## src/rtl/process_noise_q_builder.sv

```systemverilog
// Builds the 6 unique entries of the symmetric process-noise matrix Q = sigma2*G*G^T
// by routing each latched dt-power coefficient through the shared FP64 multiplier.
module process_noise_q_builder #(
  parameter int DWIDTH = 64
) (
  input  logic              clk,
  input  logic              rst_n,
  input  logic              i_start,
  input  logic              i_coef_valid,
  input  logic [DWIDTH-1:0] i_sigma2,
  input  logic [DWIDTH-1:0] i_thirtysix_dt6,
  input  logic [DWIDTH-1:0] i_twleve_dt5,
  input  logic [DWIDTH-1:0] i_sixth_dt4,
  input  logic [DWIDTH-1:0] i_quarter_dt4,
  input  logic [DWIDTH-1:0] i_half_dt3,
  input  logic [DWIDTH-1:0] i_dt2,
  output logic              o_mul_req_valid,
  input  logic              i_mul_req_ready,
  output logic [DWIDTH-1:0] o_mul_req_a,
  output logic [DWIDTH-1:0] o_mul_req_b,
  input  logic              i_mul_resp_valid,
  output logic              o_mul_resp_ready,
  input  logic [DWIDTH-1:0] i_mul_resp_y,
  output logic [DWIDTH-1:0] o_q00,
  output logic [DWIDTH-1:0] o_q01,
  output logic [DWIDTH-1:0] o_q02,
  output logic [DWIDTH-1:0] o_q10,
  output logic [DWIDTH-1:0] o_q11,
  output logic [DWIDTH-1:0] o_q12,
  output logic [DWIDTH-1:0] o_q20,
  output logic [DWIDTH-1:0] o_q21,
  output logic [DWIDTH-1:0] o_q22,
  output logic              o_done,
  output logic              o_busy,
  output logic              o_valid
);
  localparam int NQ = 6;

  // REQ states are odd, WAIT states even; entry index = (state-1)/2
  typedef enum logic [3:0] {
    S_IDLE     = 4'd0,
    S_REQ_Q00  = 4'd1,  S_WAIT_Q00 = 4'd2,
    S_REQ_Q01  = 4'd3,  S_WAIT_Q01 = 4'd4,
    S_REQ_Q02  = 4'd5,  S_WAIT_Q02 = 4'd6,
    S_REQ_Q11  = 4'd7,  S_WAIT_Q11 = 4'd8,
    S_REQ_Q12  = 4'd9,  S_WAIT_Q12 = 4'd10,
    S_REQ_Q22  = 4'd11, S_WAIT_Q22 = 4'd12
  } state_t;

  state_t                       r_state;
  logic [NQ-1:0][DWIDTH-1:0]    r_coef;
  logic [NQ-1:0][DWIDTH-1:0]    r_q;
  logic [DWIDTH-1:0]            r_sigma2;
  logic                         r_done;
  logic                         r_valid;

  logic                         w_legal;
  logic                         w_is_req;
  logic                         w_is_wait;
  logic [2:0]                   w_step;
  logic [3:0]                   w_sm1;
  logic                         w_req_fire;
  logic                         w_resp_fire;

  assign w_legal     = (r_state != S_IDLE) && (r_state <= S_WAIT_Q22);
  assign w_is_req    = w_legal &&  r_state[0];
  assign w_is_wait   = w_legal && !r_state[0];
  assign w_sm1       = r_state - 4'd1;
  assign w_step      = w_legal ? w_sm1[3:1] : 3'd0;
  assign w_req_fire  = w_is_req  && i_mul_req_ready;
  assign w_resp_fire = w_is_wait && i_mul_resp_valid;

  assign o_mul_req_valid  = w_is_req;
  assign o_mul_req_a      = w_is_req ? r_coef[w_step] : '0;
  assign o_mul_req_b      = w_is_req ? r_sigma2       : '0;
  assign o_mul_resp_ready = w_is_wait;

  always_ff @(posedge clk or negedge rst_n) begin
    if (!rst_n) begin
      r_state  <= S_IDLE;
      r_coef   <= '0;
      r_q      <= '0;
      r_sigma2 <= '0;
      r_done   <= 1'b0;
      r_valid  <= 1'b0;
    end else begin
      r_done <= 1'b0;
      if (r_state == S_IDLE) begin
        if (i_start && i_coef_valid) begin
          r_sigma2 <= i_sigma2;
          r_coef   <= {i_dt2, i_half_dt3, i_quarter_dt4,
                       i_sixth_dt4, i_twleve_dt5, i_thirtysix_dt6};
          r_valid  <= 1'b0;
          r_state  <= S_REQ_Q00;
        end
      end else if (!w_legal) begin
        r_state <= S_IDLE;
      end else if (w_req_fire) begin
        r_state <= state_t'(r_state + 4'd1);
      end else if (w_resp_fire) begin
        r_q[w_step] <= i_mul_resp_y;
        if (r_state == S_WAIT_Q22) begin
          r_valid <= 1'b1;
          r_done  <= 1'b1;
          r_state <= S_IDLE;
        end else begin
          r_state <= state_t'(r_state + 4'd1);
        end
      end
    end
  end

  assign o_q00   = r_q[0];
  assign o_q01   = r_q[1];
  assign o_q10   = r_q[1];
  assign o_q02   = r_q[2];
  assign o_q20   = r_q[2];
  assign o_q11   = r_q[3];
  assign o_q12   = r_q[4];
  assign o_q21   = r_q[4];
  assign o_q22   = r_q[5];
  assign o_done  = r_done;
  assign o_valid = r_valid;
  assign o_busy  = (r_state != S_IDLE);
endmodule

```

## config.mk

```make
export PLATFORM = ihp-sg13g2
export DESIGN_NAME = process_noise_q_builder
export DESIGN_NICKNAME = d
export VERILOG_FILES = /design/src/rtl/process_noise_q_builder.sv
export SDC_FILE = /design/constraint.sdc
export NUM_CORES = 2
export LEC_CHECK = 0
export BUFFER_PORTS_ARGS = -buffer_cell sg13g2_buf_4
export CAP_MARGIN = 25
export CORE_MARGIN = 20
export CORE_UTILIZATION = 47
export CTS_CLUSTER_DIAMETER = 200
export DETAILED_ROUTE_END_ITERATION = 8
export PLACE_DENSITY = 0.88
export SYNTH_ARGS = -nofsm -noshare
export SYNTH_HDL_FRONTEND = slang
export SYNTH_SLANG_ARGS = --single-unit
export TNS_END_PERCENT = 20
```

## constraint.sdc

```tcl
create_clock -name clk -period 1.1 [get_ports clk]
set_input_delay 0.11 -clock clk [delete_from_list [all_inputs] [get_ports clk]]
set_output_delay 0.11 -clock clk [all_outputs]
set_load 0.03 [all_outputs]
```

Word level (Yosys, flattened, before mapping)
Cells that the tools add are included.
{"block": "word_totals", "regBits": 838, "output_inout_bits": 709, "word_cells": 69}
{"block": "classes", "n_addsub": 2, "magnitude_cmp": 3, "eq_ne": 4, "muxes": 25, "bitwise": 2, "reduce_logical": 17}
{"cell": "$bwmux 384", "n": 1}
{"cell": "$mux 64", "n": 4}
{"cell": "$bmux 64 s3", "n": 1}
{"cell": "$demux 64 s3", "n": 1}
{"cell": "$mux 4", "n": 6}
{"cell": "$mux 1", "n": 11}
{"cell": "$logic_and 1x1->1", "n": 7}
{"cell": "$reduce_bool 2->1", "n": 3}
{"cell": "$reduce_and 5->1", "n": 1}
{"cell": "$add 4x1->4 const B", "n": 1}
{"cell": "$eq 4x4->1 const B", "n": 1}
{"cell": "$le 4x4->1 const B", "n": 1}
{"cell": "$logic_not 4->1", "n": 1}
{"cell": "$lt 3x4->1 const B", "n": 1}
{"cell": "$ne 2x1->1 const B", "n": 2}
{"cell": "$ne 4x1->1 const B", "n": 1}
{"cell": "$reduce_and 2->1", "n": 2}
{"cell": "$reduce_and 4->1", "n": 1}
{"cell": "$reduce_bool 4->1", "n": 1}
{"cell": "$sub 4x1->4 const B", "n": 1}
{"cell": "$ge 3x1->1 const B", "n": 1}
{"cell": "$mux 3", "n": 1}
{"cell": "$not 1->1", "n": 2}
{"cell": "$logic_not 1->1", "n": 1}

Logic depth before layout (Yosys ltp)
{"block": "depth", "depth_word": 8, "ltp_mapped": 9}

Worst setup path before layout
No wires, ideal clock.
{"block": "synth_path", "kind": "register -> output", "start": "register r_state[1]", "end": "output o_mul_req_a[57]", "arrival_time_ps": 1117, "path_slack_ps": -127, "stages_incl_launch_ff": 8, "n_path_buf": 4, "cell_sequence": "dfrbpq_1 -> buf_4 -> buf_2 -> buf_4 -> buf_2 -> mux2_1 -> a22oi_1 -> nand3_1"}
{"block": "synth_via", "elab_chain_len": 6, "word_cells_on_any_way": 9, "cone_classes": "add/sub: 1; order compare: 1; mux: 4; reduce/logical: 3"}
{"element": "start: declaration", "line_no": "50", "source": "state_t r_state;"}
{"element": "start signal: assignment", "line_no": "99", "source": "r_state <= state_t'(r_state + 4'd1);"}
{"element": "start signal: assignment", "line_no": "107", "source": "r_state <= state_t'(r_state + 4'd1);"}
{"element": "$le 4x4->1 or $reduce_bool 4->1 (tied branches)", "line_no": "65", "source": "assign w_legal = (r_state != S_IDLE) && (r_state <= S_WAIT_Q22);"}
{"element": "$logic_and 1x1->1", "line_no": "65"}
{"element": "$mux 3", "line_no": "69", "source": "assign w_step = w_legal ? w_sm1[3:1] : 3'd0;"}
{"element": "$bmux 64 s3", "line_no": "74", "source": "assign o_mul_req_a = w_is_req ? r_coef[w_step] : '0;"}
{"element": "$mux 64 (implied by the code)", "line_no": "74"}
{"element": "$mux 64 (*)", "line_no": "74"}
{"element": "end: declaration", "line_no": "19", "source": "output logic [DWIDTH-1:0] o_mul_req_a,"}
Mark *: on every way between the ends. The rest lies on a longest branch, timed or not. The select of a mux whose other input is x is not followed.

Final worst setup path
{"block": "layout_path", "start": "register r_state[2]", "end": "output o_mul_req_a[40]"}
The elaborated chain is that of the path after synthesis.

==> results.md <==
* Root Driver: buf_16
* IO Pins at 1227
* Share of layout cells above drive strength 1 at 39.3%
* CP Max Fanout at 6
* Commonest non-fill, non-tap cells in the layout: buf_4 (1194), mux2_1 (891), dfrbpq_1 (834), dlygate4sd3_1 (515), buf_16 (240)
* Die Wd at 416 um
* Area of the multi-input gates at 0.0204 mm2
* Routed WL per cell at 64.7 um
* Largest net degree at the start of global routing at 17
* Worst-margin pin slew at ~0.33 ns
* Crit-path leading delay family: buffers and inverters
* Final WS setup at -0.803 ns
* Drt first pass iters at 5
* DRT iter0 DRCs at 5047
* Violations in the final reports: max-fanout violations, negative setup slack
* Most common cell after layout, fill and taps aside: buf_4
* Reg power frac at between 40 and 50%
* Via count at 36.6k
* Synth-to-Final Area Change at 59.4%
* Metal3 wire length at 108000 um
* Worst hold-check path type: in -> reg
* Maxcap violations at 0
* Worst-path cell chain: buf_1 > nand2b_2 > nor2_2 > buf_8 > buf_16 > buf_16 > buf_1 > buf_1 > a22oi_1 > nand3_1 > buf_4
* Syn nets at around 3.1k
* Clock-pin slew on the worst setup and hold paths at 0.03 ns
* CP max-delay cell: nand3_1
* Site Rows at 98
* Final period util at 173%
* GRT busiest layer: Metal2
* Startpoint Class: flop
* Seq. cell area at 0.0411 mm2
* Post-route ant nets at 0
* Net Sw Frac at roughly a third
* # Taps at 0
* Sequential element share of the synthesized area at 61.8%
* Final Skew at 0.0361 ns
* Layout Nets at between 5k and 6k
* Power per cell area at 1500 mW/mm2
* CTS Buf Count at 122
* GR Layer Usage Metal2 at 52.0%
* Fmax at 526 MHz
* Port Buffers at 1226
* Netlist cell types at 26
* Status: finished, violations left
* CP Buf/Inv Count at 7
* Htree depth at 4
* Detailed placer's ending HPWL at 169000 um
* Critical path's largest stage delay at between 0.2 and 0.25 ns
* Drt total wl at 301000 um
* Total track usage at between 20% and 30%
* Metal2 Routed Length at 144000 um
* First-pass GRT wire length at about 370000 um
* Final hold slack at roughly 0.19 ns
* Sw Pwr at 50.7 mW
* Most frequent CP cell: buf_1
* Clock Latency Late Sink at 0.38 ns
* Metal3 usage at 26.0%
* Hold Fails Final Rpt at 0
* Leak pwr at 3660 nW
* Vert. Die Dim at 416 um
* Synthesized cell area at 0.0664 mm2
* Final Slew Violations at 0
* Pint at 108 mW
* Mapped Cells at 2578
* Final setup violation count at 1223
* Synth Warn # at 1
* Part of the power in combinational logic at 38.6%
* Initial antenna violation count at 7
* CTS Buffer Depth at 3
* Worst Setup End Kind: output pin
* Sink Count at 838
* Final GP Congestion at between 0.6 and 0.7
* Core Area at roughly 0.14 mm2
* Grt ovf at 0
* Critical path class: reg -> out
* Worst Hold Depth at 4
* Vias per cell at ~7.9
* RSZ-0062 raised after global routing: yes
* Max-fanout violation count at 1
* Number of global-route vias before repair at 33.2k
* DRC at 0
* R2r setup slk at -0.36 ns
* TritonCTS clock tree: built
* Post-Route Setup TNS at -287.23 ns
* Crit path DAT at ~1.8 ns
* DR WL Metal4 at 48300 um
* Minimum clock period at roughly 1.9 ns
* Levels on crit path at 11
* #FFs+latches synth at 838
* Die area at 0.173 mm2
* Critical Path RT at slightly below 1 ns
* Clk pwr share at between 10% and 20%
* Metal4 Track Usage GR at between 5 and 6%
* Starting Density at roughly 48%
* Filler cells at 3936
* Peak supply drop at 0.0250 V
* Slew margin rel. at between 80 and 90%
* Syn avg cell area at between 20 and 30 um2
* Worst reg2reg path depth at 10
-- cell families (layout without fill, tap and decap cells) --
kind of cell | after synthesis | count (layout) | synth area share [%]
buffers and inverters | 419 | 2493 | 7.73
AOI/OAI and AO/OA | 136 | 136 | 2.21
and+or+nand+nor | 288 | 288 | 3.77
xor gates and xnor gates | 1 | 1 | 0.0218
other | 0 | 7 | 0
muxes | 896 | 896 | 24.5
DFF | 838 | 838 | 61.8
-- flip-flops by register name, summed over array words and instances, names as in the netlist --
name and cells:
o_q01 64, o_done 1, o_q00 64, o_q22 64
o_q11 64, o_q12 64, o_valid 1, r_coef 384
o_q02 64, r_state 4, r_sigma2 64
-- per-stage QoR --
stage	total power [mW]	std cells	util [%]	area, um2	setup slack, ns
2_1_floorplan	91.2	2578	-	66400	-0.0922
3_3_place_gp	116	3904	62.4	86800	-0.268
3_5_place_dp	117	3913	62.4	86800	-0.544
4_1_cts	148	4603	74.2	103000	-0.562
5_1_grt	161	4659	76.2	106000	-0.849
6_report	159	4659	76.2	106000	-0.803
-- area by class of cell --
type	instances	area share (%)
multi-input combinational	1321	19.3
antenna	7	0.0360
clock inverter	1	0.00685
inverter	4	0.0206
timing repair buffer	2359	36.4
clock buffer	129	5.53
sequential	838	38.8
-- worst paths after layout --
| path | start | end |
|---|---|---|
| worst max-delay path | r_state[2]$_DFFE_PN0P_ | o_mul_req_a[40] |
| worst min-delay path | i_mul_resp_valid | r_state[0]$_DFFE_PN0P_ |
| worst max register to register | r_state[0]$_DFFE_PN0P_ | r_coef[293]$_DFFE_PN0P_ |
| worst min register to register | r_coef[116]$_DFFE_PN0P_ | r_coef[116]$_DFFE_PN0P_ |
| max in group asynchronous | rst_n | r_coef[14]$_DFFE_PN0P_ |
| min in group asynchronous | rst_n | o_q22[49]$_DFFE_PN0P_ |
-- routing by layer --
| layer | share of wire, % | up-vias |
|---|---|---|
| Metal5 | 0.35 | - |
| Metal4 | 16 | 158 |
| Metal3 | 36 | 3861 |
| Metal2 | 48 | 18898 |
| Metal1 | - | 13727 |
-- timing repair --
action	in CTS	in global routing
setup endpoints to repair	887	1002
hold buffers	513	2
gates resized for setup	180	229
pin swaps	120	96
endpoints found under the hold margin	835	8
setup buffers	50	65
-- cells in the mapped netlist --
cell / number / area, um2
a21oi_1: 2 / 18.1
nand3_1: 68 / 617
buf_16: 38 / 1720
nand2b_1: 67 / 608
nor2b_1: 4 / 36.3
and3_2: 2 / 25.4
nor2_1: 3 / 21.8
dfrbpq_1: 838 / 41100
inv_1: 4 / 21.8
xnor2_1: 1 / 14.5
buf_8: 14 / 330
and2_1: 67 / 608
nand4_1: 1 / 10.9
nor3_1: 3 / 27.2
nand2_1: 68 / 494
nand3b_1: 1 / 12.7
buf_4: 47 / 682
and4_1: 1 / 14.5
a221oi_1: 1 / 14.5
mux2_1: 896 / 16300
buf_2: 46 / 417
or2_1: 1 / 9.07
buf_1: 270 / 1960
nor2_2: 2 / 21.8
o21ai_1: 5 / 45.4
a22oi_1: 128 / 1390
-- worst register-to-register path, stage by stage (launching register included) --
cell and delay [ns]:
dfrbpq_2 0.21, buf_2 0.09, nor2_2 0.07, nand3_1 0.15, nor2_2 0.11, buf_8 0.11
buf_8 0.07, buf_16 0.09, buf_16 0.09, buf_1 0.13, mux2_1 0.22
-- power groups by stage --
stage / logic (mW) / clock network, mW / registers [mW]
4_1_cts: 54.3 / 26.1 / 67.6
3_3_place_gp: 48.7 / 0 / 66.9
3_5_place_dp: 49.8 / 0 / 67.4
2_1_floorplan: 21.7 / 0 / 69.5
6_report: 61.2 / 27.5 / 69.9
5_1_grt: 62.4 / 28.1 / 70.2
No activity file was read; power rests on OpenSTA's default activity.
